===== src/rtl/traffic_phase_sequencer_if.sv =====
// Run-time timing-table write port of the traffic phase sequencer.
// The host side drives it as master and the sequencer samples it as slave.
interface traffic_phase_sequencer_if #(
    parameter int TW = 8,
    parameter int PW = 3
);
    logic          cfg_we;
    logic [1:0]    cfg_table;
    logic [PW-1:0] cfg_phase;
    logic [TW-1:0] cfg_time;

    modport master (output cfg_we, cfg_table, cfg_phase, cfg_time);
    modport slave  (input  cfg_we, cfg_table, cfg_phase, cfg_time);
endinterface


===== src/rtl/traffic_phase_sequencer.sv =====
// Multi-phase traffic-signal sequencer: per-mode timing tables, sensor-driven
// phase jumps, latched pedestrian grants and green-change pulses.
module traffic_phase_sequencer #(
    parameter int TICK_DIV    = 48_000_000,
    parameter int N_PHASES    = 5,
    parameter int N_LIGHTS    = 3,
    parameter int TW          = 8,
    parameter int PW          = 3,
    parameter int DEFAULT_SEC = 1,
    parameter logic [N_PHASES*N_LIGHTS-1:0] PHASE_GREEN = 15'b011_001_100_010_001,
    parameter logic [N_LIGHTS*PW-1:0]       SENS_PHASE  = 9'b011_100_010
) (
    input  logic                      CLK,
    input  logic                      reset,
    input  logic [N_LIGHTS-1:0]       SENS,
    input  logic [N_LIGHTS-1:0]       PUSH,
    traffic_phase_sequencer_if.slave  cfg,
    output logic [PW-1:0]             PHASE,
    output logic [1:0]                TABLE,
    output logic [N_LIGHTS-1:0]       GREEN,
    output logic [N_LIGHTS-1:0]       CS,
    output logic [N_LIGHTS-1:0]       CG
);
    localparam int N_TABLES = N_LIGHTS + 1;
    localparam int CW       = (TICK_DIV > 1) ? $clog2(TICK_DIV) : 1;

    // A zero duration would never reach the boundary, so it runs as one second.
    function automatic logic [TW-1:0] sat_dur(input logic [TW-1:0] d);
        return (d == '0) ? TW'(1) : d;
    endfunction

    logic [N_LIGHTS-1:0] sens_p0, sens_p1, push_p0, push_p1;
    logic [CW-1:0]       cnt;
    logic                tick;
    logic [TW-1:0]       tim [N_TABLES][N_PHASES];
    logic [TW-1:0]       remain;
    logic [N_LIGHTS-1:0] req;
    logic [PW-1:0]       nxt_phase;
    logic [1:0]          nxt_table;
    logic [N_LIGHTS-1:0] nxt_green;
    logic [N_LIGHTS-1:0] grant;
    logic [PW-1:0]       tgt;

    // Stage p0/p1: two-flop synchronisers for the asynchronous board inputs
    always_ff @(posedge CLK or posedge reset) begin
        if (reset) begin
            sens_p0 <= '0;
            sens_p1 <= '0;
            push_p0 <= '0;
            push_p1 <= '0;
        end else begin
            sens_p0 <= SENS;
            sens_p1 <= sens_p0;
            push_p0 <= PUSH;
            push_p1 <= push_p0;
        end
    end

    assign tick = (cnt == CW'(TICK_DIV - 1));

    always_ff @(posedge CLK or posedge reset) begin
        if (reset) cnt <= '0;
        else       cnt <= tick ? '0 : cnt + CW'(1);
    end

    always_ff @(posedge CLK or posedge reset) begin
        if (reset) begin
            for (int t = 0; t < N_TABLES; t++)
                for (int p = 0; p < N_PHASES; p++)
                    tim[t][p] <= TW'(DEFAULT_SEC);
        end else if (cfg.cfg_we && int'(cfg.cfg_table) <= N_LIGHTS
                     && int'(cfg.cfg_phase) < N_PHASES) begin
            tim[cfg.cfg_table][cfg.cfg_phase] <= cfg.cfg_time;
        end
    end

    always_comb begin
        nxt_phase = (PHASE == PW'(N_PHASES - 1)) ? '0 : PHASE + PW'(1);
        nxt_table = 2'd0;
        tgt       = '0;
        if ($onehot(sens_p1)) begin
            for (int k = 0; k < N_LIGHTS; k++) begin
                if (sens_p1[k]) begin
                    tgt = SENS_PHASE[k*PW +: PW];
                    if (int'(tgt) < N_PHASES && tgt != PHASE) begin
                        nxt_phase = tgt;
                        nxt_table = 2'(k + 1);
                    end
                end
            end
        end
        nxt_green = PHASE_GREEN[int'(nxt_phase)*N_LIGHTS +: N_LIGHTS];
        grant     = req & nxt_green;
    end

    // Phase entry: every output and the countdown update on the edge that ends the boundary cycle
    always_ff @(posedge CLK or posedge reset) begin
        if (reset) begin
            PHASE  <= '0;
            TABLE  <= 2'd0;
            GREEN  <= PHASE_GREEN[N_LIGHTS-1:0];
            CS     <= '0;
            CG     <= '0;
            remain <= sat_dur(TW'(DEFAULT_SEC));
            req    <= '0;
        end else begin
            CS  <= '0;
            CG  <= '0;
            req <= req | push_p1;
            if (tick) begin
                if (remain == TW'(1)) begin
                    PHASE  <= nxt_phase;
                    TABLE  <= nxt_table;
                    GREEN  <= nxt_green;
                    CS     <= GREEN ^ nxt_green;
                    CG     <= grant;
                    req    <= (req | push_p1) & ~grant;
                    remain <= sat_dur(tim[nxt_table][nxt_phase]);
                end else begin
                    remain <= remain - TW'(1);
                end
            end
        end
    end
endmodule


===== src/flat_wrapper.sv =====
// flat-port wrapper written by rule: the top's interface ports become plain ports
module traffic_phase_sequencer_flat 
#(
    parameter int TICK_DIV    = 48_000_000,
    parameter int N_PHASES    = 5,
    parameter int N_LIGHTS    = 3,
    parameter int TW          = 8,
    parameter int PW          = 3,
    parameter int DEFAULT_SEC = 1,
    parameter logic [N_PHASES*N_LIGHTS-1:0] PHASE_GREEN = 15'b011_001_100_010_001,
    parameter logic [N_LIGHTS*PW-1:0]       SENS_PHASE  = 9'b011_100_010
)
  (CLK, reset, SENS, PUSH, PHASE, TABLE, GREEN, CS, CG, cfg_cfg_we, cfg_cfg_table, cfg_cfg_phase, cfg_cfg_time);
  traffic_phase_sequencer_if #(.TW(TW), .PW(PW)) cfg_i ();
  input  logic CLK;
  input  logic reset;
  input  logic [N_LIGHTS-1:0] SENS;
  input  logic [N_LIGHTS-1:0] PUSH;
  output logic [PW-1:0] PHASE;
  output logic [1:0] TABLE;
  output logic [N_LIGHTS-1:0] GREEN;
  output logic [N_LIGHTS-1:0] CS;
  output logic [N_LIGHTS-1:0] CG;
  input wire logic [$bits(cfg_i.cfg_we)-1:0] cfg_cfg_we;
  input wire logic [$bits(cfg_i.cfg_table)-1:0] cfg_cfg_table;
  input wire logic [$bits(cfg_i.cfg_phase)-1:0] cfg_cfg_phase;
  input wire logic [$bits(cfg_i.cfg_time)-1:0] cfg_cfg_time;
  assign cfg_i.cfg_we = cfg_cfg_we;
  assign cfg_i.cfg_table = cfg_cfg_table;
  assign cfg_i.cfg_phase = cfg_cfg_phase;
  assign cfg_i.cfg_time = cfg_cfg_time;
  traffic_phase_sequencer #(.TICK_DIV(TICK_DIV), .N_PHASES(N_PHASES), .N_LIGHTS(N_LIGHTS), .TW(TW), .PW(PW), .DEFAULT_SEC(DEFAULT_SEC), .PHASE_GREEN(PHASE_GREEN), .SENS_PHASE(SENS_PHASE)) u_core (.CLK(CLK), .reset(reset), .SENS(SENS), .PUSH(PUSH), .cfg(cfg_i), .PHASE(PHASE), .TABLE(TABLE), .GREEN(GREEN), .CS(CS), .CG(CG));
endmodule

===== config.mk =====
export PLATFORM = ihp-sg13g2
export DESIGN_NAME = traffic_phase_sequencer_flat
export DESIGN_NICKNAME = d
export VERILOG_FILES = /design/src/rtl/traffic_phase_sequencer_if.sv /design/src/rtl/traffic_phase_sequencer.sv /design/src/flat_wrapper.sv
export SDC_FILE = /design/constraint.sdc
export NUM_CORES = 1
export LEC_CHECK = 0
export ABC_AREA = 1
export BUFFER_PORTS_ARGS = -buffer_cell sg13g2_buf_2
export CELL_PAD_IN_SITES_DETAIL_PLACEMENT = 2
export CELL_PAD_IN_SITES_GLOBAL_PLACEMENT = 2
export CORE_AREA = 18 18 232 235
export CTS_CLUSTER_DIAMETER = 120
export CTS_CLUSTER_SIZE = 7
export DETAILED_ROUTE_END_ITERATION = 7
export DIE_AREA = 0 0 250 253
export PLACE_DENSITY_LB_ADDON = 0.1
export SYNTH_ARGS = -nofsm -noshare
export SYNTH_HDL_FRONTEND = slang
export SYNTH_SLANG_ARGS = --single-unit

===== constraint.sdc =====
create_clock -name CLK -period 5.38 [get_ports CLK]
set_input_delay 1.076 -clock CLK [delete_from_list [all_inputs] [get_ports CLK]]
set_output_delay 1.076 -clock CLK [all_outputs]
set_load 0.02 [all_outputs]

==> results of run 1 <==
## worst max-delay path, cell delays in order (launching register included)
cell	delay (ns)
sg13g2_dfrbpq_1	0.24
sg13g2_nor2_1	0.17
sg13g2_inv_1	0.08
sg13g2_nand2_1	0.05
sg13g2_inv_1	0.05
sg13g2_a21oi_2	0.15
sg13g2_a21oi_1	0.21
sg13g2_inv_2	0.10
sg13g2_buf_1	0.18
sg13g2_buf_1	0.18
sg13g2_buf_1	0.19
sg13g2_buf_1	0.20
sg13g2_nor2_1	0.08
sg13g2_o21ai_1	0.05
sg13g2_nand2_1	0.08
sg13g2_nand2_1	0.04
sg13g2_nand2_1	0.06
sg13g2_nor2_1	0.10
sg13g2_nor2_1	0.06
sg13g2_nor2_1	0.10
sg13g2_nand2_1	0.08
sg13g2_nor2_1	0.07
sg13g2_nand2_1	0.06
sg13g2_nand2_1	0.04
sg13g2_a21oi_1	0.05
## power groups by stage
stage | sequential [mW] | clock [mW] | combinational, mW
after detailed placement | 2.50 | 0 | 0.364
after floorplan | 2.49 | 0 | 0.260
after CTS | 2.48 | 1.50 | 0.368
final | 2.48 | 1.49 | 0.366
after global routing | 2.50 | 1.56 | 0.416
after global placement | 2.50 | 0 | 0.350
## per-stage QoR
stage	hold WS, ns	setup slack [ns]	util, %	power (mW)	cells
after floorplan	0.1836	0.4886	-	2.753	1196
after global placement	0.1849	2.723	42.00	2.846	1298
after detailed placement	0.1853	2.655	42.00	2.861	1298
after CTS	0.1871	2.620	45.64	4.351	1340
after global routing	0.1919	2.299	45.64	4.477	1340
final	0.1914	2.585	45.64	4.337	1340
## final cells by class
class | instances | share of cell area, %
Sequential cell | 213 | 49.68
Clock buffer | 41 | 7.921
Inverter | 100 | 2.617
Multi-Input combinational cell | 821 | 33.77
Timing Repair Buffer | 164 | 5.969
Clock inverter | 1 | 0.05183
## how the worst max path moves through the flow
| stage | from | end | slack, ns | cells after the start |
|---|---|---|---|---|
| after floorplan | reset | u_core.CG[0] | 0.49 | 1 |
| after global placement | u_core.PHASE[1] | u_core.remain[0] | 2.72 | 21 |
| after detailed placement | u_core.sens_p1[2] | u_core.remain[0] | 2.66 | 24 |
| after CTS | u_core.PHASE[1] | u_core.remain[0] | 2.62 | 19 |
| after global routing | u_core.sens_p1[2] | u_core.remain[0] | 2.30 | 24 |
| final | u_core.sens_p1[2] | u_core.remain[0] | 2.58 | 24 |
## cells in the final DEF, fill, tap and decap left out, types with 2 or more instances in the layout
cell | netlist | layout
sg13g2_xor2_1 | 4 | 4
sg13g2_nor2_1 | 69 | 69
sg13g2_nand2_2 | 7 | 7
sg13g2_nand3_1 | 63 | 63
sg13g2_nor2_2 | 5 | 5
sg13g2_a21oi_2 | 2 | 2
sg13g2_nand2_1 | 274 | 274
sg13g2_a21oi_1 | 48 | 48
sg13g2_a22oi_1 | 3 | 3
sg13g2_nor2b_2 | 3 | 3
sg13g2_inv_1 | 97 | 97
sg13g2_a221oi_1 | 2 | 2
sg13g2_nand3b_1 | 9 | 9
sg13g2_buf_16 | 0 | 32
sg13g2_nor3_1 | 19 | 19
sg13g2_a21o_1 | 6 | 6
sg13g2_xnor2_1 | 18 | 18
sg13g2_and2_1 | 4 | 4
sg13g2_buf_8 | 0 | 9
sg13g2_dfrbpq_1 | 213 | 213
sg13g2_nand2b_1 | 54 | 54
sg13g2_buf_1 | 44 | 129
sg13g2_buf_2 | 14 | 35
sg13g2_nor4_1 | 6 | 6
sg13g2_inv_2 | 3 | 3
sg13g2_nor2b_1 | 14 | 14
sg13g2_o21ai_1 | 201 | 201
sg13g2_nand4_1 | 8 | 8
## cells by family after synthesis
group           Yosys count  share of synthesized area, %
compound gates          262                         13.05
xor+xnor                 22                         1.719
buf+inv                 162                         5.673
flops                   213                         56.16
simple gates            537                         23.40
## sequential cells by signal (all words and copies together) (netlist names)
register / count
u_core.sens_p0: 3
u_core.PHASE: 3
u_core.CG: 3
u_core.push_p1: 3
u_core.push_p0: 3
u_core.TABLE: 2
u_core.GREEN: 3
u_core.sens_p1: 3
u_core.cnt: 26
u_core.tim: 150
u_core.CS: 3
u_core.remain: 8
u_core.req: 3
## metal layers
| metal | wire [µm] | global-route usage (%) |
|---|---|---|
| Metal5 | 0 | 0 |
| Metal4 | 386 | 0 |
| Metal3 | 19320 | 14.72 |
| Metal2 | 23340 | 22.17 |
==> run_summary.xml, run 1 <==
<?xml version="1.0" encoding="UTF-8"?>
<metrics>
  <group name="setup_path">
    <metric name="regToRegEndpoint" unit="">u_core.remain[0]</metric>
    <metric name="rr_worst_depth" unit="">24</metric>
    <metric name="ff2ff_setup_slack" unit="ns">2.58</metric>
    <metric name="critPathLaunchType" unit="">flip-flop</metric>
    <metric name="critical_path_arrival" unit="ns">2.97</metric>
    <metric name="cp.required" unit="ns">5.55</metric>
    <metric name="worst-setup-path-type" unit="">flip-flop to flip-flop</metric>
    <metric name="critPathCaptureType" unit="">flip-flop</metric>
    <metric name="cp_max_fo" unit="">8</metric>
    <metric name="reg2reg_from" unit="">u_core.sens_p1[2]</metric>
  </group>
  <group name="cells_and_area">
    <metric name="antenna_cells_inserted" unit="">0</metric>
    <metric name="nNetsFinal" unit="">1362</metric>
    <metric name="area_growth_syn_to_layout" unit="%">13.05</metric>
    <metric name="post-route-cell-area" unit="µm²">21010</metric>
    <metric name="final_layout_size_suffix_gt1_share" unit="%">7.239</metric>
    <metric name="regArea" unit="µm²">10430</metric>
    <metric name="fillers" unit="">3000</metric>
    <metric name="multiInputGateArea" unit="µm²">7092</metric>
  </group>
  <group name="pwr">
    <metric name="combinationalPowerShare" unit="%">8.4</metric>
    <metric name="power_per_cell_area" unit="nW/µm²">206.5</metric>
    <metric name="leakage" unit="nW">1642</metric>
    <metric name="share_seq_of_total_power" unit="%">57.2</metric>
    <metric name="internal_power" unit="mW">3.536</metric>
    <metric name="clk_network_pwr_share" unit="%">34.3</metric>
    <metric name="total_switching_power" unit="mW">0.7993</metric>
    <metric name="worst_ir_drop_vdd" unit="mV">9.032</metric>
    <metric name="power.share.switching" unit="%">18.43</metric>
  </group>
  <group name="floorplanning">
    <metric name="io_pins" unit="">36</metric>
    <metric name="core" unit="µm²">46020</metric>
    <metric name="floorplan.rows" unit="">57</metric>
    <metric name="initial_core_utilization" unit="%">40.37</metric>
    <metric name="dieArea" unit="µm²">63250</metric>
    <metric name="floorplan.die.height" unit="µm">253</metric>
    <metric name="n_tap_cell" unit="">0</metric>
    <metric name="floorplan.die.width" unit="µm">250</metric>
  </group>
  <group name="grt">
    <metric name="grt_pass1_wl" unit="µm">66640</metric>
    <metric name="pin_count_of_the_biggest_net_entering_global_routing" unit="">9</metric>
    <metric name="globalRouteOverflowTotal" unit="">0</metric>
    <metric name="number_of_antenna_violations_at_the_first_check_in_global_routing" unit="">0</metric>
    <metric name="grt_usage" unit="%">9.056</metric>
    <metric name="grt_pass1_vias" unit="">9308</metric>
  </group>
  <group name="sta">
    <metric name="finalHoldViolCount" unit="">0</metric>
    <metric name="fmax" unit="MHz">357.7</metric>
    <metric name="worst_slew_pin_slew" unit="ns">0.7165</metric>
    <metric name="timing.clock.skew" unit="ns">0.005292</metric>
    <metric name="timing_max_transition_violations_final" unit="">0</metric>
    <metric name="tns" unit="ns">0</metric>
    <metric name="part_of_the_cycle_the_worst_path_needs" unit="%">51.96</metric>
    <metric name="rsz0062_at_grt" unit="">false</metric>
    <metric name="period_needed" unit="ns">2.795</metric>
    <metric name="max_slew_margin" unit="%">71.42</metric>
    <metric name="finalSetupViolations" unit="">0</metric>
    <metric name="drv_fanout" unit="">0</metric>
  </group>
  <group name="placement">
    <metric name="io_buffer_count" unit="">35</metric>
    <metric name="gp_congestion" unit="">0.4854</metric>
    <metric name="placed_cell_area" unit="µm²">19330</metric>
    <metric name="hpwlAfterDp" unit="µm">32390</metric>
  </group>
  <group name="yosys">
    <metric name="synth_common_cells" unit="">sg13g2_nand2_1 (274), sg13g2_dfrbpq_1 (213), sg13g2_o21ai_1 (201), sg13g2_inv_1 (97), sg13g2_nor2_1 (69)</metric>
    <metric name="synthesis.instances" unit="">1196</metric>
    <metric name="synthesis.nets" unit="">1218</metric>
    <metric name="synth_top_cells_by_area" unit="">sg13g2_dfrbpq_1 (56%), sg13g2_nand2_1 (11%), sg13g2_o21ai_1 (9.8%)</metric>
    <metric name="yosysMostFrequentCell" unit="">sg13g2_nand2_1</metric>
    <metric name="synthesis.yosys.warnings" unit="">1</metric>
    <metric name="synthDominantCellAreaShare" unit="%">56.16</metric>
    <metric name="syn-mean-instance-area" unit="µm²">15.54</metric>
    <metric name="postSynthRegisterBits" unit="">213</metric>
    <metric name="seq_area_frac_synth" unit="%">56.16</metric>
    <metric name="synthesis.area" unit="µm²">18580</metric>
    <metric name="synth_ff_type" unit="">sg13g2_dfrbpq_1</metric>
    <metric name="synth_largest_area_cell" unit="">sg13g2_dfrbpq_1</metric>
    <metric name="synth_cell_type_count" unit="">29</metric>
  </group>
  <group name="clocking">
    <metric name="clock_latency" unit="ns">0.29</metric>
    <metric name="cts_max_path_buffers" unit="">3</metric>
    <metric name="clock_sink_count" unit="">213</metric>
    <metric name="cts_tree" unit="">built</metric>
    <metric name="postCtsSetupRepairBufs" unit="">0</metric>
    <metric name="cts.reportedPaths.clkPinSlew" unit="ns">0.02</metric>
    <metric name="cts-hold-fix-buffers" unit="">0</metric>
    <metric name="clk_root_buffer_cell" unit="">sg13g2_buf_8</metric>
    <metric name="cts_htree_levels" unit="">3</metric>
    <metric name="tritoncts.num_buffers" unit="">40</metric>
    <metric name="ctsResizeCount" unit="">0</metric>
  </group>
  <group name="route">
    <metric name="detail_route.drc_violations" unit="">0</metric>
    <metric name="routedWlPerCell" unit="µm">32.13</metric>
    <metric name="route.vias.total" unit="">8482</metric>
    <metric name="route.antenna.remaining_nets" unit="">0</metric>
    <metric name="detailedRoute.firstPassIterationCount" unit="">4</metric>
    <metric name="totalWireLength" unit="µm">43050</metric>
    <metric name="vias_per_cell" unit="">6.330</metric>
    <metric name="dr.first_iter.drc_count" unit="">374</metric>
  </group>
  <group name="min_path">
    <metric name="holdCritStartpoint" unit="">u_core.push_p0[0]</metric>
    <metric name="min-delay-path-class" unit="">flip-flop to flip-flop</metric>
    <metric name="timing.hold.worst_path_depth" unit="">0</metric>
    <metric name="hold_path_end" unit="">u_core.push_p1[0]</metric>
  </group>
  <group name="run_status">
    <metric name="status" unit="">complete, no violations</metric>
  </group>
  <group name="run">
    <metric name="max-cap-violations" unit="">0</metric>
  </group>
</metrics>
Note: power is estimated with default switching activity, not from simulation.
==> run 2, diff against run 1 <==
--- a/config.mk
+++ b/config.mk
@@ -9,11 +9,11 @@
 export BUFFER_PORTS_ARGS = -buffer_cell sg13g2_buf_2
 export CELL_PAD_IN_SITES_DETAIL_PLACEMENT = 2
 export CELL_PAD_IN_SITES_GLOBAL_PLACEMENT = 2
-export CORE_AREA = 18 18 232 235
+export CORE_AREA = 18 18 244 247
 export CTS_CLUSTER_DIAMETER = 120
 export CTS_CLUSTER_SIZE = 7
 export DETAILED_ROUTE_END_ITERATION = 7
-export DIE_AREA = 0 0 250 253
+export DIE_AREA = 0 0 262 265
 export PLACE_DENSITY_LB_ADDON = 0.1
 export SYNTH_ARGS = -nofsm -noshare
 export SYNTH_HDL_FRONTEND = slang
==> constraint.sdc (replaced) <==
create_clock -name CLK -period 2.4 [get_ports CLK]
set_input_delay 0.48 -clock CLK [delete_from_list [all_inputs] [get_ports CLK]]
set_output_delay 0.48 -clock CLK [all_outputs]
set_load 0.02 [all_outputs]
==> run_summary.xml, run 2 (synthesized netlist as in run 1, its figures left out) <==
<?xml version="1.0" encoding="UTF-8"?>
<metrics>
  <group name="placement">
    <metric name="dp.cells" unit="">1328</metric>
    <metric name="gp_congestion" unit="">0.4643</metric>
    <metric name="post_placement_setup_slack" unit="ns">0.05588</metric>
    <metric name="hpwlAfterDp" unit="µm">34090</metric>
    <metric name="placed_cell_area" unit="µm²">19740</metric>
    <metric name="io_buffer_count" unit="">35</metric>
  </group>
  <group name="cells_and_area">
    <metric name="biggestRegsByFlops" unit="">u_core.tim: 150 flops, u_core.cnt: 26 flops, u_core.remain: 8 flops</metric>
    <metric name="number_of_flip_flops_under_the_largest_register_name" unit="">150</metric>
    <metric name="post-route-cell-area" unit="µm²">21500</metric>
    <metric name="top_register" unit="">u_core.tim</metric>
    <metric name="layout_common_cells" unit="">sg13g2_nand2_1 (273), sg13g2_dfrbpq_1 (212), sg13g2_o21ai_1 (201), sg13g2_buf_1 (121), sg13g2_inv_1 (93)</metric>
    <metric name="area_growth_syn_to_layout" unit="%">15.68</metric>
    <metric name="layout.cells.most_common" unit="">sg13g2_nand2_1</metric>
    <metric name="final_layout_size_suffix_gt1_share" unit="%">10.82</metric>
    <metric name="antenna_cells_inserted" unit="">0</metric>
    <metric name="post_layout_nonfiller_instances" unit="">1377</metric>
    <metric name="nNetsFinal" unit="">1399</metric>
    <metric name="fillers" unit="">3418</metric>
    <metric name="regArea" unit="µm²">10440</metric>
    <metric name="multiInputGateArea" unit="µm²">7100</metric>
    <metric name="postLayoutCoreUtil" unit="%">42.01</metric>
  </group>
  <group name="setup_path">
    <metric name="crit_top_cell" unit="">sg13g2_nand2_1</metric>
    <metric name="reg2reg_from" unit="">u_core.PHASE[0]</metric>
    <metric name="rr_worst_depth" unit="">20</metric>
    <metric name="critPathCaptureType" unit="">flip-flop</metric>
    <metric name="critical_path_arrival" unit="ns">2.41</metric>
    <metric name="cp_max_fo" unit="">8</metric>
    <metric name="ff2ff_setup_slack" unit="ns">0.17</metric>
    <metric name="critical_path.startpoint" unit="">u_core.PHASE[0]</metric>
    <metric name="worst-setup-path-type" unit="">flip-flop to flip-flop</metric>
    <metric name="timing.critical_path.slowest_cell_delay" unit="ns">0.22</metric>
    <metric name="critical_path.slowest_cell" unit="">sg13g2_dfrbpq_1</metric>
    <metric name="regToRegEndpoint" unit="">u_core.remain[0]</metric>
    <metric name="critPathLaunchType" unit="">flip-flop</metric>
    <metric name="path_cells" unit="">xnor2_1, buf_2, nand2_1, a21oi_1, nand3_1, buf_2, buf_2, buf_2, nor2_1, nor2_1, o21ai_1, a21oi_1, nor2_1, nand2_1, a21oi_1, nand2_1, nor2b_1, nand2_1, nand2_1, a21oi_1</metric>
    <metric name="cp.required" unit="ns">2.57</metric>
  </group>
  <group name="floorplanning">
    <metric name="n_tap_cell" unit="">0</metric>
    <metric name="initial_core_utilization" unit="%">36.32</metric>
    <metric name="floorplan.die.width" unit="µm">262</metric>
    <metric name="core" unit="µm²">51170</metric>
    <metric name="floorplan.die.height" unit="µm">265</metric>
    <metric name="floorplan.rows" unit="">60</metric>
    <metric name="io_pins" unit="">36</metric>
    <metric name="dieArea" unit="µm²">69430</metric>
  </group>
  <group name="clocking">
    <metric name="cts_max_path_buffers" unit="">3</metric>
    <metric name="clock_latency" unit="ns">0.30</metric>
    <metric name="tritoncts.num_buffers" unit="">40</metric>
    <metric name="cts-hold-fix-buffers" unit="">0</metric>
    <metric name="clk_root_buffer_cell" unit="">sg13g2_buf_8</metric>
    <metric name="cts_tree" unit="">built</metric>
    <metric name="clock_sink_count" unit="">213</metric>
    <metric name="cts_htree_levels" unit="">3</metric>
    <metric name="cts.reportedPaths.clkPinSlew" unit="ns">0.02</metric>
  </group>
  <group name="grt">
    <metric name="grt_pass1_vias" unit="">9495</metric>
    <metric name="pin_count_of_the_biggest_net_entering_global_routing" unit="">9</metric>
    <metric name="grt_pass1_wl" unit="µm">68570</metric>
    <metric name="grt_usage" unit="%">8.619</metric>
    <metric name="globalRouteOverflowTotal" unit="">0</metric>
    <metric name="number_of_antenna_violations_at_the_first_check_in_global_routing" unit="">0</metric>
  </group>
  <group name="min_path">
    <metric name="holdCritStartpoint" unit="">u_core.push_p0[2]</metric>
    <metric name="timing.hold.worst_path_depth" unit="">0</metric>
    <metric name="min-delay-path-class" unit="">flip-flop to flip-flop</metric>
    <metric name="hold_path_end" unit="">u_core.push_p1[2]</metric>
  </group>
  <group name="sta">
    <metric name="setup_ws" unit="ns">0.1661</metric>
    <metric name="drv_fanout" unit="">0</metric>
    <metric name="worst_slew_pin_slew" unit="ns">0.4692</metric>
    <metric name="finalSetupViolations" unit="">0</metric>
    <metric name="timing_max_transition_violations_final" unit="">0</metric>
    <metric name="period_needed" unit="ns">2.234</metric>
    <metric name="fmax" unit="MHz">447.6</metric>
    <metric name="rsz0062_at_grt" unit="">true</metric>
    <metric name="finalHoldViolCount" unit="">0</metric>
    <metric name="part_of_the_cycle_the_worst_path_needs" unit="%">93.08</metric>
    <metric name="max_slew_margin" unit="%">81.29</metric>
    <metric name="timing.clock.skew" unit="ns">0.009949</metric>
  </group>
  <group name="route">
    <metric name="dr.first_iter.drc_count" unit="">340</metric>
    <metric name="vias_per_cell" unit="">6.267</metric>
    <metric name="detailedRoute.firstPassIterationCount" unit="">4</metric>
    <metric name="routedWlPerCell" unit="µm">32.84</metric>
    <metric name="route.antenna.remaining_nets" unit="">0</metric>
    <metric name="detail_route.drc_violations" unit="">0</metric>
    <metric name="route.vias.total" unit="">8630</metric>
    <metric name="totalWireLength" unit="µm">45220</metric>
  </group>
  <group name="run_status">
    <metric name="status" unit="">complete, no violations</metric>
  </group>
  <group name="pwr">
    <metric name="leakage" unit="nW">1933</metric>
    <metric name="worst_ir_drop_vdd" unit="mV">9.545</metric>
    <metric name="power_per_cell_area" unit="nW/µm²">456.1</metric>
  </group>
  <group name="run">
    <metric name="max-cap-violations" unit="">0</metric>
  </group>
</metrics>
run 2: changes by cell type in the layout (fill, tap and decap cells not counted), moves of 3 or more:
| cell | delta |
|---|---|
| sg13g2_buf_4 | +6 |
| sg13g2_buf_2 | +33 |
| sg13g2_inv_1 | -4 |
| sg13g2_buf_1 | -8 |
| sg13g2_buf_8 | +6 |
| sg13g2_inv_2 | +3 |
run 2: what timing repair did:
item                                    CTS  global route
resized for setup                         0            11
setup buffers                             0             7
endpoints found under the setup margin    0             4
run 2: critical path, delay by kind of cell (launching register included):
family | cells | cell delay (ns)
AOI/OAI and AO/OA | 5 | 0.48
xor gates and xnor gates | 1 | 0.13
buffers and inverters | 4 | 0.53
DFF | 1 | 0.22
and+or+nand+nor | 10 | 0.75
run 2: layer usage:
metal	vias to the layer above	routed length (µm)	share of wire [%]	GRT usage, %
Metal1	4441	-	-	-
Metal2	4114	24380	54	21.53
Metal3	75	20090	44	13.66
Metal4	0	748	1.7	0.1766
Metal5	-	0	0	0
run 2: power by group:
part           internal, mW  total (mW)  switching [mW]
Clock                  2.21        3.36            1.14
Combinational         0.346       0.874           0.528
Sequential             5.40        5.57           0.172
Total                  7.96        9.80            1.84
run 2: cell type report:
type	instances	share of cell area, %
sequential	213	48.55
clock inverter	1	0.05065
inverter	100	2.608
multi-input combinational	821	33.03
timing repair buffer	201	8.019
clock buffer	41	7.740
run 2: worst max path at each step:
stage	end	slack [ns]	cells after the start
2_1_floorplan	u_core.cnt[23]	0.52	19
3_3_place_gp	u_core.remain[0]	0.13	20
3_5_place_dp	u_core.remain[0]	0.06	20
4_1_cts	u_core.remain[0]	0.03	20
5_1_grt	u_core.remain[0]	-0.07	21
6_report	u_core.remain[0]	0.17	20
run 2: stage by stage:
stage          power, mW  hold WS [ns]  setup TNS, ns
2_1_floorplan      6.121        0.1836              0
4_1_cts            9.851        0.1923              0
6_report           9.805        0.1911              0
3_5_place_dp       6.480        0.1861              0
5_1_grt            10.14        0.1959       -0.07275
3_3_place_gp       6.451        0.1923              0
==> run 3, diff against run 2 <==
--- a/config.mk
+++ b/config.mk
@@ -14,7 +14,7 @@
 export CTS_CLUSTER_SIZE = 7
 export DETAILED_ROUTE_END_ITERATION = 7
 export DIE_AREA = 0 0 262 265
-export PLACE_DENSITY_LB_ADDON = 0.1
+export PLACE_DENSITY = 0.84
 export SYNTH_ARGS = -nofsm -noshare
 export SYNTH_HDL_FRONTEND = slang
 export SYNTH_SLANG_ARGS = --single-unit
==> constraint.sdc (replaced) <==
create_clock -name CLK -period 2.4 [get_ports CLK]
set_input_delay 0.24 -clock CLK [delete_from_list [all_inputs] [get_ports CLK]]
set_output_delay 0.24 -clock CLK [all_outputs]
set_load 0.02 [all_outputs]
==> run_summary.xml, run 3 (synthesized netlist as in run 1, its figures left out) <==
<?xml version="1.0" encoding="UTF-8"?>
<metrics>
  <group name="cells_and_area">
    <metric name="layout_common_cells" unit="">sg13g2_nand2_1 (272), sg13g2_dfrbpq_1 (210), sg13g2_o21ai_1 (201), sg13g2_buf_1 (130), sg13g2_inv_1 (92)</metric>
    <metric name="biggestRegsByFlops" unit="">u_core.tim: 150 flops, u_core.cnt: 26 flops, u_core.remain: 8 flops</metric>
    <metric name="area_growth_syn_to_layout" unit="%">16.03</metric>
    <metric name="top_register" unit="">u_core.tim</metric>
    <metric name="nNetsFinal" unit="">1403</metric>
    <metric name="layout.cells.most_common" unit="">sg13g2_nand2_1</metric>
    <metric name="number_of_flip_flops_under_the_largest_register_name" unit="">150</metric>
    <metric name="fillers" unit="">3373</metric>
    <metric name="antenna_cells_inserted" unit="">0</metric>
    <metric name="final_layout_size_suffix_gt1_share" unit="%">10.43</metric>
    <metric name="post-route-cell-area" unit="µm²">21560</metric>
  </group>
  <group name="grt">
    <metric name="grt_usage" unit="%">8.664</metric>
    <metric name="globalRouteOverflowTotal" unit="">0</metric>
    <metric name="pin_count_of_the_biggest_net_entering_global_routing" unit="">9</metric>
    <metric name="number_of_antenna_violations_at_the_first_check_in_global_routing" unit="">0</metric>
    <metric name="grt_pass1_wl" unit="µm">69530</metric>
    <metric name="grt_pass1_vias" unit="">9462</metric>
  </group>
  <group name="setup_path">
    <metric name="timing.critical_path.slowest_cell_delay" unit="ns">0.21</metric>
    <metric name="ff2ff_setup_slack" unit="ns">0.15</metric>
    <metric name="crit_top_cell" unit="">sg13g2_nand2_1</metric>
    <metric name="worst-setup-path-type" unit="">flip-flop to flip-flop</metric>
    <metric name="critical_path_arrival" unit="ns">2.43</metric>
    <metric name="critPathLaunchType" unit="">flip-flop</metric>
    <metric name="cp.required" unit="ns">2.58</metric>
    <metric name="critical_path.slowest_cell" unit="">sg13g2_dfrbpq_2</metric>
    <metric name="critPathCaptureType" unit="">flip-flop</metric>
    <metric name="rr_worst_depth" unit="">23</metric>
    <metric name="reg2reg_from" unit="">u_core.PHASE[1]</metric>
    <metric name="critical_path.startpoint" unit="">u_core.PHASE[1]</metric>
    <metric name="cp_max_fo" unit="">8</metric>
    <metric name="regToRegEndpoint" unit="">u_core.remain[0]</metric>
    <metric name="path_cells" unit="">inv_1, nand3_1, buf_4, nand2_2, nand3_1, nand3_1, buf_4, nand2_2, buf_8, buf_2, buf_1, o21ai_1, nand2_1, nand2_1, nand2_1, nor2_1, nor2b_1, nor2b_1, nand2_1, nor2_1, nand2_1, nand2_1, a21oi_1</metric>
    <metric name="setup.worst_path.end" unit="">u_core.remain[0]</metric>
  </group>
  <group name="pwr">
    <metric name="clk_network_pwr_share" unit="%">34.2</metric>
    <metric name="internal_power" unit="mW">7.959</metric>
    <metric name="share_seq_of_total_power" unit="%">56.8</metric>
    <metric name="combinationalPowerShare" unit="%">9.0</metric>
    <metric name="report.power.total" unit="mW">9.834</metric>
    <metric name="worst_ir_drop_vdd" unit="mV">4.752</metric>
    <metric name="leakage" unit="nW">1946</metric>
    <metric name="power.share.switching" unit="%">19.04</metric>
    <metric name="total_switching_power" unit="mW">1.873</metric>
    <metric name="power_per_cell_area" unit="nW/µm²">456.1</metric>
  </group>
  <group name="run">
    <metric name="max-cap-violations" unit="">0</metric>
  </group>
  <group name="floorplanning">
    <metric name="initial_core_utilization" unit="%">36.32</metric>
    <metric name="floorplan.die.width" unit="µm">262</metric>
    <metric name="floorplan.die.height" unit="µm">265</metric>
    <metric name="n_tap_cell" unit="">0</metric>
    <metric name="io_pins" unit="">36</metric>
    <metric name="floorplan.rows" unit="">60</metric>
    <metric name="dieArea" unit="µm²">69430</metric>
    <metric name="core" unit="µm²">51170</metric>
  </group>
  <group name="sta">
    <metric name="max_slew_margin" unit="%">78.57</metric>
    <metric name="finalHoldViolCount" unit="">0</metric>
    <metric name="timing.clock.skew" unit="ns">0.008058</metric>
    <metric name="drv_fanout" unit="">0</metric>
    <metric name="fmax" unit="MHz">443.7</metric>
    <metric name="finalSetupViolations" unit="">0</metric>
    <metric name="timing_max_transition_violations_final" unit="">0</metric>
    <metric name="tns" unit="ns">0</metric>
    <metric name="hold-worst-slack" unit="ns">0.1763</metric>
    <metric name="period_needed" unit="ns">2.254</metric>
    <metric name="worst_slew_pin_slew" unit="ns">0.5374</metric>
    <metric name="part_of_the_cycle_the_worst_path_needs" unit="%">93.90</metric>
  </group>
  <group name="clocking">
    <metric name="cts.reportedPaths.clkPinSlew" unit="ns">0.02</metric>
    <metric name="clock_latency" unit="ns">0.30</metric>
    <metric name="clock_sink_count" unit="">213</metric>
    <metric name="clk_root_buffer_cell" unit="">sg13g2_buf_8</metric>
    <metric name="tritoncts.num_buffers" unit="">40</metric>
    <metric name="cts_htree_levels" unit="">3</metric>
    <metric name="cts_tree" unit="">built</metric>
    <metric name="cts_max_path_buffers" unit="">3</metric>
  </group>
  <group name="placement">
    <metric name="hpwlAfterDp" unit="µm">33990</metric>
    <metric name="gp_congestion" unit="">0.4798</metric>
    <metric name="io_buffer_count" unit="">35</metric>
    <metric name="placed_cell_area" unit="µm²">19640</metric>
  </group>
  <group name="route">
    <metric name="route.antenna.remaining_nets" unit="">0</metric>
    <metric name="vias_per_cell" unit="">6.391</metric>
    <metric name="detailedRoute.firstPassIterationCount" unit="">4</metric>
    <metric name="totalWireLength" unit="µm">45480</metric>
    <metric name="routedWlPerCell" unit="µm">32.93</metric>
    <metric name="route.vias.total" unit="">8826</metric>
    <metric name="detail_route.drc_violations" unit="">0</metric>
    <metric name="dr.first_iter.drc_count" unit="">515</metric>
  </group>
  <group name="run_status">
    <metric name="status" unit="">complete, no violations</metric>
  </group>
  <group name="min_path">
    <metric name="min-delay-path-class" unit="">input pin to flip-flop</metric>
  </group>
</metrics>
[run 3: changes by cell type in the layout (fill, tap and decap cells not counted), sizes merged]
cell	before	now
dlygate4sd3	0	6
buf	242	240
[run 3: area by class of cell]
type	count	area, µm²	share of cell area [%]
flip-flops and latches	213	10440	48.42
multi-input cells	821	7114	33.00
repair buffers	205	1773	8.222
clock buffers	41	1664	7.717
inverters	100	558.8	2.592
clock inverters	1	10.89	0.05049
[run 3: metrics by stage]
step	setup slack (ns)	utilization, %	std cells
floorplan	0.1222	-	1196
global placement	0.1748	38.38	1323
detailed placement	0.04233	38.38	1323
CTS	0.006187	41.65	1365
global route	-0.02774	42.14	1381
finish	0.1463	42.14	1381
[run 3: how the worst min path moves through the flow]
stage	start	endpoint	slack, ns	depth (start not counted)
floorplan	u_core.push_p0[0]	u_core.push_p1[0]	0.18	0
global placement	u_core.push_p0[1]	u_core.push_p1[1]	0.18	0
detailed placement	u_core.push_p0[1]	u_core.push_p1[1]	0.19	0
CTS	SENS[0]	u_core.sens_p0[0]	0.003	1
global route	cfg_cfg_time[3]	u_core.tim[75]	0.15	3
finish	cfg_cfg_time[3]	u_core.tim[75]	0.18	3
[run 3: layer usage]
metal,share of wire (%),global-route usage [%],up-vias,wire length (µm)
Metal1,-,-,4452,-
Metal2,56,22.81,4259,25520
Metal3,42,12.86,112,19030
Metal4,2.0,0.1324,3,915
Metal5,0.015,0,-,7
[run 3: power groups by stage]
stage               clock, mW  sequential [mW]  combinational [mW]
finish                   3.36             5.59               0.883
global route             3.52             5.62               0.992
CTS                      3.38             5.59               0.870
detailed placement          0             5.62               0.857
global placement            0             5.60               0.805
floorplan                   0             5.55               0.582
[run 3: critical path, delay by kind of cell (launching register included)]
family,cells,cell delay (ns)
AND/OR/NAND/NOR,15,1.16
flip-flops,1,0.21
AO/OA/AOI/OAI,2,0.14
buffers and inverters,6,0.62
[run 3: repair_timing]
action	in CTS	in global routing
endpoints found under the setup margin	0	8
endpoints found under the hold margin	0	6
hold buffers	0	6
gates resized for setup	0	23
setup buffers	0	10
